$ cat config.mk
export PLATFORM = ihp-sg13g2
export DESIGN_NAME = rgb_led_ctrl
export DESIGN_NICKNAME = d
export VERILOG_FILES = /design/src/rtl/rgb_led_ctrl.sv
export SDC_FILE = /design/constraint.sdc
export NUM_CORES = 1
export LEC_CHECK = 0
export BUFFER_PORTS_ARGS = -buffer_cell sg13g2_buf_2
export CAP_MARGIN = 20
export CORE_MARGIN = 20
export CORE_UTILIZATION = 24
export DETAILED_ROUTE_END_ITERATION = 12
export PLACE_DENSITY = 0.36
export SYNTH_ARGS = -nofsm -noshare
export SYNTH_HDL_FRONTEND = slang
export SYNTH_SLANG_ARGS = --single-unit
$ cat constraint.sdc
create_clock -name clk -period 2.2 [get_ports clk]
set_input_delay 0.44 -clock clk [delete_from_list [all_inputs] [get_ports clk]]
set_output_delay 0.44 -clock clk [all_outputs]
set_load 0.02 [all_outputs]
$ cat src/rtl/rgb_led_ctrl.sv
// rgb_led_ctrl
//   Colour sequencer for the three-channel RGB LED driver. Each channel gets
//   an 8-bit PWM output that feeds one RGBnPWM input. A valid/ready request
//   port takes a new target colour. The colour is applied either as a jump or
//   as a linear fade, one LSB per FADE_DIV PWM periods. The duty register
//   only changes at the end of a 256-clock period, so no PWM period ever sees
//   a partial update.
//
// Parameters
//   FADE_DIV   PWM periods per 1-LSB fade step (1..65535)
//
// Ports
//   clk        system clock
//   rst_n      asynchronous active-low reset
//   req_valid  colour request valid
//   req_ready  block can accept a request (high only in IDLE)
//   req_rgb    target duty {R[23:16], G[15:8], B[7:0]}
//   req_fade   1 = ramp to target, 0 = jump to target
//   busy       a request is being applied
//   cur_rgb    duties currently in effect, same packing as req_rgb
//   pwm        [0]=red, [1]=green, [2]=blue
//   led_en     driver enable (RGBLEDEN), registered
module rgb_led_ctrl #(
  parameter int unsigned FADE_DIV = 4
) (
  input  logic        clk,
  input  logic        rst_n,
  input  logic        req_valid,
  output logic        req_ready,
  input  logic [23:0] req_rgb,
  input  logic        req_fade,
  output logic        busy,
  output logic [23:0] cur_rgb,
  output logic [2:0]  pwm,
  output logic        led_en
);

  localparam logic [15:0] STEP_LAST = 16'(FADE_DIV - 1);

  typedef enum logic [1:0] {
    IDLE  = 2'd0,
    APPLY = 2'd1,
    FADE  = 2'd2
  } state_t;

  state_t      state;
  state_t      state_next;
  logic [7:0]  cnt;
  logic [15:0] step_ctr;
  logic [23:0] target;
  logic [23:0] stepped;   // cur_rgb moved one LSB toward target, per channel
  logic        boundary;  // this edge closes a PWM period
  logic        step_due;  // this boundary performs a fade step
  logic        transfer;

  assign boundary = (cnt == 8'hFF);
  assign step_due = (step_ctr == STEP_LAST);
  assign transfer = req_valid && req_ready;

  // Per-channel step logic and PWM compare. Channel gi uses bits
  // [gi*8 +: 8], so gi=2 is red, which drives pwm[0].
  generate
    for (genvar gi = 0; gi < 3; gi++) begin : g_chan
      logic [7:0] cur_ch;
      logic [7:0] tgt_ch;

      assign cur_ch = cur_rgb[gi*8 +: 8];
      assign tgt_ch = target[gi*8 +: 8];

      assign stepped[gi*8 +: 8] = (cur_ch < tgt_ch) ? cur_ch + 8'd1 :
                                  (cur_ch > tgt_ch) ? cur_ch - 8'd1 :
                                  cur_ch;

      assign pwm[2-gi] = (cnt < cur_ch);
    end
  endgenerate

  // State register
  always_ff @(posedge clk or negedge rst_n) begin
    if (!rst_n) begin
      state <= IDLE;
    end else begin
      state <= state_next;
    end
  end

  // Next-state logic
  always_comb begin
    state_next = state;
    case (state)
      IDLE: begin
        if (transfer) begin
          state_next = req_fade ? FADE : APPLY;
        end
      end
      APPLY: begin
        if (boundary) begin
          state_next = IDLE;
        end
      end
      FADE: begin
        // A step that lands on the target ends the fade on the same edge.
        // This also covers entering with cur_rgb already equal to target.
        if (boundary && step_due && (stepped == target)) begin
          state_next = IDLE;
        end
      end
      default: state_next = IDLE;
    endcase
  end

  // Output logic
  always_comb begin
    req_ready = (state == IDLE);
    busy      = (state != IDLE);
  end

  // Datapath: PWM counter, request capture, duty updates, LED enable.
  always_ff @(posedge clk or negedge rst_n) begin
    if (!rst_n) begin
      cnt      <= 8'd0;
      step_ctr <= 16'd0;
      cur_rgb  <= 24'd0;
      target   <= 24'd0;
      led_en   <= 1'b0;
    end else begin
      cnt    <= cnt + 8'd1;
      led_en <= (cur_rgb != 24'd0) || (state != IDLE);
      case (state)
        IDLE: begin
          if (transfer) begin
            target   <= req_rgb;
            step_ctr <= 16'd0;
          end
        end
        APPLY: begin
          if (boundary) begin
            cur_rgb <= target;
          end
        end
        FADE: begin
          if (boundary) begin
            if (step_due) begin
              step_ctr <= 16'd0;
              cur_rgb  <= stepped;
            end else begin
              step_ctr <= step_ctr + 16'd1;
            end
          end
        end
        default: ;
      endcase
    end
  end

endmodule

==> metrics.txt, run 1 <==
status=finished, violations left; violated checks=max-fanout violations; Synth-to-Final Area Change=14.05%; final instance area=approximately 0.012 mm2; Clk Latency, worst-skew pair=0.31 ns; gr usage total=under 10%; clock buffer depth=2; Vias=5836; type of the tightest min-delay check=reg2reg; chip height=between 200 and 250 um; post-synth top area share=about a third; Clock Tree Root=buf_8; crit path DAT=between 1.5 and 2 ns; vias in the first global route=5831; gpl congestion=0.5058; initial DRC count=around 330; Avg Inst Size Synth=roughly 14 um2; initial antenna violation count=0; Inst Count DP=850; largest net degree at the start of global routing=17; Syn Inst Count=770; top cells by area, synth=dfrbpq_1 35%, o21ai_1 7.4%, nand2_1 5.3%; Mapped Area=about 0.010 mm2; critical path required time=1.76 ns; Register Area=approximately 0.0037 mm2; Leak=roughly 2000 nW; antenna viol nets, final=0; TAP cells=0; Avg WL per Cell=approximately 33 um; first-pass GRT wire length=around 43 mm; DRC errors left=0; Final WS setup=around 0.14 ns; Post-Syn Nets=798; DR vias/cell=approximately 6.7; Reg clk slew, reported paths=around 0.03 ns; clk_skew=0.01526 ns; Crit Path Class=reg2out; max_slew headroom=85.61%; total CTS buffers=17; final hold violations=0; switch share=between 20% and 30%; initial core utilization=24.64%; P_int=0.003907 W; f_max=a little under 500 MHz; part of the cycle the worst path needs=93.49%; area of the multi-input gates=between 0.006 and 0.007 mm2; chip width=between 200 and 250 um; Clk network pwr share=29.2%; Synth cell types=33; Place WS=between 0.1 and 0.15 ns; Post-CTS Hold Buffers=0; fin crit period=a little over 2 ns; TritonCTS clock tree=done; Synth warnings=1; top_reg_cell synth=dfrbpq_1; gr ovfl total=0; Setup Viol. Count Final=0; commonest non-fill, non-tap cell in the layout=o21ai_1; CTS H-Tree Depth=4; fillers=2972; RSZ-0062 raised after global routing=true; share of layout cells above drive strength 1=between 10 and 15%; Die Area=0.06208 mm2; final WL=around 29 mm; #FFs+latches synth=75; clk sink count=75; sequential power share=between 40 and 50%; Least-Margin Pin Slew=about 0.36 ns; CP startpoint kind=flop; # port buffers=57; register area share after synthesis=35.00%; drt first pass iters=4; power share of the combinational group=27.4%; NumNets Final=~900; row cnt=54; # diodes=0; IO Count=58; maxcap violations=0; power density cells=between 400 and 500 mW/mm2; Slew Viols, Final=0; commonest non-fill, non-tap cells in the layout=86 x o21ai_1, 80 x buf_1, 77 x nand2_1; Worst VDD drop=5276 uV; Synth area leader=dfrbpq_1; hold slack=around 0.25 ns; max-fanout violation count=1; hpwl dp=between 20 and 25 mm; final cell count without fillers=874; core area=0.04262 mm2; post-place instance area=between 0.01 and 0.015 mm2; Net Sw Power=0.001592 W; crit path capture type=output port; maximum fanout along the worst path=4
-- final cells by class --
class | count | share of cell area (%)
Multi-Input combinational cell | 590 | 50.59
Sequential cell | 75 | 30.77
Timing Repair Buffer | 143 | 10.15
Clock buffer | 17 | 6.258
Inverter | 44 | 2.000
Clock inverter | 5 | 0.2273
-- power by group through the flow --
stage,logic (W),registers [W],clock network (W)
floorplan,0.00108,0.00232,0
global placement,0.00154,0.00240,0
detailed placement,0.00151,0.00240,0
CTS,0.00152,0.00239,0.00165
global route,0.00169,0.00242,0.00171
finish,0.00151,0.00238,0.00161
-- kinds of logic after synthesis --
| group | count (synthesis) | share of synthesized area [%] |
|---|---|---|
| AND/OR/NAND/NOR | 321 | 27.60 |
| AO/OA/AOI/OAI | 195 | 18.95 |
| buffers and inverters | 105 | 7.500 |
| flip-flops | 75 | 35.00 |
| XOR/XNOR | 53 | 7.328 |
| multiplexers | 21 | 3.629 |
-- cell usage after synthesis (14+ instances only) --
cell	count
nand4_1	16
o21ai_1	86
a21oi_1	45
mux2_1	21
xnor2_1	30
nor4_1	14
nor2_1	58
dfrbpq_1	75
a221oi_1	20
a22oi_1	29
buf_1	43
nor3_1	27
xor2_1	23
nand3_1	25
and2_1	19
nand2_1	77
nand2b_1	24
inv_1	44
nor2b_1	21
-- path summary, 6_finish.rpt --
path	start	end	slack, ns	cells after the start
worst max-delay path	cur_rgb[0]	pwm[2]	0.14	10
worst min-delay path	cnt[0]	cnt[0]	0.25	1
worst max register to register	target[10]	state[1]	0.19	9
worst min register to register	cnt[0]	cnt[0]	0.25	1
max in group asynchronous	rst_n	target[10]	1.21	3
min in group asynchronous	rst_n	target[7]	0.38	1
-- per-layer routing --
layer / global-route usage (%) / part of all wire, % / vias up / routed length [um]
Metal1: - / - / 2966 / -
Metal3: 10.51 / 47 / 152 / 13640
Metal2: 15.07 / 50 / 2718 / 14500
Metal5: 0 / 0 / - / 0
Metal4: 0.09187 / 3.1 / 0 / 905
-- state kept, by name, summed over array words and instances, names as in the netlist --
signal	count
state	2
step_ctr	16
cnt	8
led_en	1
cur_rgb	24
target	24
-- what timing repair did --
item | in CTS | in global routing
endpoints found under the setup margin | 1 | 4
gates cloned | 0 | 0
resized for setup | 1 | 19
setup buffers | 0 | 3
pin swaps | 0 | 10
-- critical path, cell delays in order (launching register included) --
cell	delay, ns
dfrbpq_1	0.23
nor2b_1	0.14
a21oi_2	0.08
o21ai_1	0.09
a22oi_1	0.13
o21ai_1	0.12
a221oi_1	0.09
a21oi_1	0.09
o21ai_1	0.06
a22oi_1	0.14
buf_2	0.15
-- metrics by stage --
| step | util, % | total power [W] | TNS [ns] |
|---|---|---|---|
| 2_1_floorplan | - | 0.003405 | 0 |
| 3_3_place_gp | 26.03 | 0.003943 | 0 |
| 3_5_place_dp | 26.03 | 0.003915 | 0 |
| 4_1_cts | 27.86 | 0.005554 | 0 |
| 5_1_grt | 28.10 | 0.005818 | -0.02900 |
| 6_report | 28.10 | 0.005501 | 0 |
No activity file was read; power rests on OpenSTA's default activity.
==> run 2, diff against run 1 <==
- clock period: 2.2 -> 2.1 ns (I/O delays scaled with it)
==> run 2 against run 1 <==
The flow still finishes with violations (max-fanout violations). Hold slack better by 0.034 ns. Count of clock-buffer cells in the layout is the same. Final area rose by 2.2%. Combinational power increased by 8%. Sequential cell count stayed put. Via count is 1.8% higher. Cell count is 3.2% higher. Register-to-register slack lost 0.04 ns. Die area unchanged. Routed wire length increased by 0.43%. Clock skew decreased by 0.0038 ns. Critical path type unchanged.
==> metrics.txt, run 2 (same netlist as run 1, synthesis figures left out) <==
Setup Viol. Count Final=0 (unchanged); post-place instance area=0.01121 mm2 (was 0.01110 mm2); Clock Tree Root=buf_8 (unchanged); gr usage total=6.292% (was 6.298%); Leak=1943 nW (was 1959 nW); vias in the first global route=6033 (was 5831); RSZ-0062 raised after global routing=true (unchanged); crit path capture type=output port (unchanged); Reg clk slew, reported paths=0.03 ns (about the same); Die Area=0.06208 mm2 (unchanged); type of the tightest min-delay check=in2reg (was reg2reg); Clk Latency, worst-skew pair=0.30 ns (was 0.31 ns); antenna viol nets, final=0 (unchanged); # diodes=0 (unchanged); f_max=between 400 and 500 MHz; share of layout cells above drive strength 1=12.97% (was 10.98%); grt Metal3 use=10.70% (was 10.51%); Clk network pwr share=28.9% (was 29.2%); power density cells=475.6 mW/mm2 (was 459.4 mW/mm2); TNS Setup=0 ns (unchanged); final hold violations=0 (unchanged); clock buffer depth=2 (unchanged); Crit Path Class=reg2out (unchanged); Net Sw Power=0.001679 W (was 0.001592 W); final WL=29.17 mm (was 29.05 mm); Final WS setup=0.07964 ns (was 0.1432 ns); largest registers=cur_rgb (24), target (24), step_ctr (16) (unchanged); Worst VDD drop=7496 uV (was 5276 uV); Place WS=-0.1266 ns (was 0.1421 ns); status=finished, violations left (unchanged); IO Count=58 (unchanged); commonest non-fill, non-tap cell in the layout=buf_1 (was o21ai_1); critical path required time=1.68 ns (was 1.76 ns); clk sink count=75 (unchanged); CTS H-Tree Depth=4 (unchanged); DR vias/cell=6.584 (was 6.677); grt Metal4 use=0% (was 0.09187%); initial core utilization=24.64% (unchanged); maximum fanout along the worst path=5 (was 4); total CTS buffers=17 (unchanged); max-fanout violation count=1 (unchanged); # port buffers=57 (unchanged); core area=0.04262 mm2 (unchanged); NumNets Final=927 (was 899); crit path DAT=1.60 ns (was 1.62 ns); Post-CTS Hold Buffers=0 (unchanged); Synth-to-Final Area Change=16.59% (was 14.05%); Least-Margin Pin Slew=0.2840 ns (was 0.3609 ns); clk_skew=0.01143 ns (was 0.01526 ns); CP Buf/Inv Count=2 (was 1); gpl congestion=0.4966 (was 0.5058); initial DRC count=328 (was 327); CP startpoint kind=flop (unchanged); commonest non-fill, non-tap cells in the layout=103 x buf_1, 86 x o21ai_1, 77 x nand2_1 (was 86 x o21ai_1, 80 x buf_1, 77 x nand2_1); gr ovfl total=0 (unchanged); max_slew headroom=88.67% (was 85.61%); hpwl dp=23.65 mm (was 23.54 mm); Tot Pwr=0.005822 W (was 0.005501 W); power share of the combinational group=28.0% (was 27.4%); maxcap violations=0 (unchanged); chip width=249.2 um (unchanged); violated checks=max-fanout violations (unchanged); Vias=5939 (was 5836); fin crit period=2.020 ns; TritonCTS clock tree=done (unchanged); largest net degree at the start of global routing=17 (unchanged); Crit-path slowest cell=dfrbpq_2 (was dfrbpq_1); Slew Viols, Final=0 (unchanged); final instance area=0.01224 mm2 (was 0.01198 mm2); TAP cells=0 (unchanged); Global Route Metal2 Usage=14.88% (was 15.07%); chip height=249.2 um (unchanged); crit path cell chain=buf_8 > nor2b_1 > a21oi_2 > o21ai_1 > a22oi_1 > o21ai_1 > a221oi_1 > a21oi_1 > o21ai_1 > a22oi_1 > buf_2 (was nor2b_1 > a21oi_2 > o21ai_1 > a22oi_1 > o21ai_1 > a221oi_1 > a21oi_1 > o21ai_1 > a22oi_1 > buf_2); sequential power share=43.1% (was 43.3%); busiest grt layer=Metal2 (unchanged); P_int=0.004141 W (was 0.003907 W); first-pass GRT wire length=43.70 mm (was 43.46 mm); CP top delay family=compound AO/OA/AOI/OAI gates (unchanged); worst reg-to-reg setup slack=0.15 ns (was 0.19 ns); row cnt=54 (unchanged); Avg WL per Cell=32.34 um (was 33.23 um); most used cell, CP=o21ai_1 (unchanged); switch share=28.84% (was 28.94%); CP max stage delay=0.21 ns (was 0.23 ns); DRC errors left=0 (unchanged); drt first pass iters=4 (unchanged); part of the cycle the worst path needs=a little over nine tenths; initial antenna violation count=0 (unchanged)
run 2: cell count changes in the layout (fill, tap and decap cells not counted):
cell / change
nor4_1: -2
dfrbpq_2: +12
nor2b_1: -1
nor4_2: +2
nor2b_2: +1
buf_1: +23
nor3_2: +1
nor3_1: -1
dfrbpq_1: -12
buf_2: +5
run 2: metal layers:
| layer | wire, um | part of all wire [%] | vias up |
|---|---|---|---|
| Metal5 | 0 | 0 | - |
| Metal4 | 670 | 2.3 | 0 |
| Metal3 | 13900 | 48 | 130 |
| Metal2 | 14610 | 50 | 2798 |
| Metal1 | - | - | 3011 |
run 2: final timing paths:
check | startpoint | endpoint | cells past startpoint
max | cnt[1] | pwm[2] | 11
min | req_rgb[6] | target[6] | 3
max reg2reg | target[12] | state[1] | 9
min reg2reg | cnt[0] | cnt[0] | 1
max in group asynchronous | rst_n | step_ctr[15] | 3
min in group asynchronous | rst_n | cur_rgb[6] | 1
run 2: power by group through the flow:
stage	logic, W	registers (W)	clock network, W
2_1_floorplan	0.00113	0.00243	0
3_3_place_gp	0.00161	0.00252	0
3_5_place_dp	0.00159	0.00252	0
4_1_cts	0.00160	0.00251	0.00171
5_1_grt	0.00182	0.00255	0.00180
6_report	0.00163	0.00251	0.00168
run 2: area by class of cell:
cell class / count / area, um2
fill: 2959 / 30380
sequential: 75 / 3707
clock inverter: 5 / 27.22
timing repair buffer: 171 / 1428
multi-input combinational: 590 / 6091
inverter: 44 / 239.5
clock buffer: 17 / 749.3
run 2: metrics by stage:
stage,hold slack (ns),utilization [%],cells
finish,0.2796,28.72,902
global route,0.2327,28.72,902
CTS,0.2476,28.25,888
detailed placement,0.2936,26.29,863
global placement,0.2841,26.29,863
floorplan,0.2689,-,770
run 2: timing repair:
action / in CTS / in global routing
resized for setup: 8 / 24
pin swaps: 7 / 22
setup buffers: 3 / 14
setup endpoints to repair: 4 / 4
run 2: worst min-delay path, delay by kind of cell:
kind	cells	cell delay (ns)
buffers and inverters	1	0.06
AOI/OAI and AO/OA	1	0.04
and+or+nand+nor	1	0.03
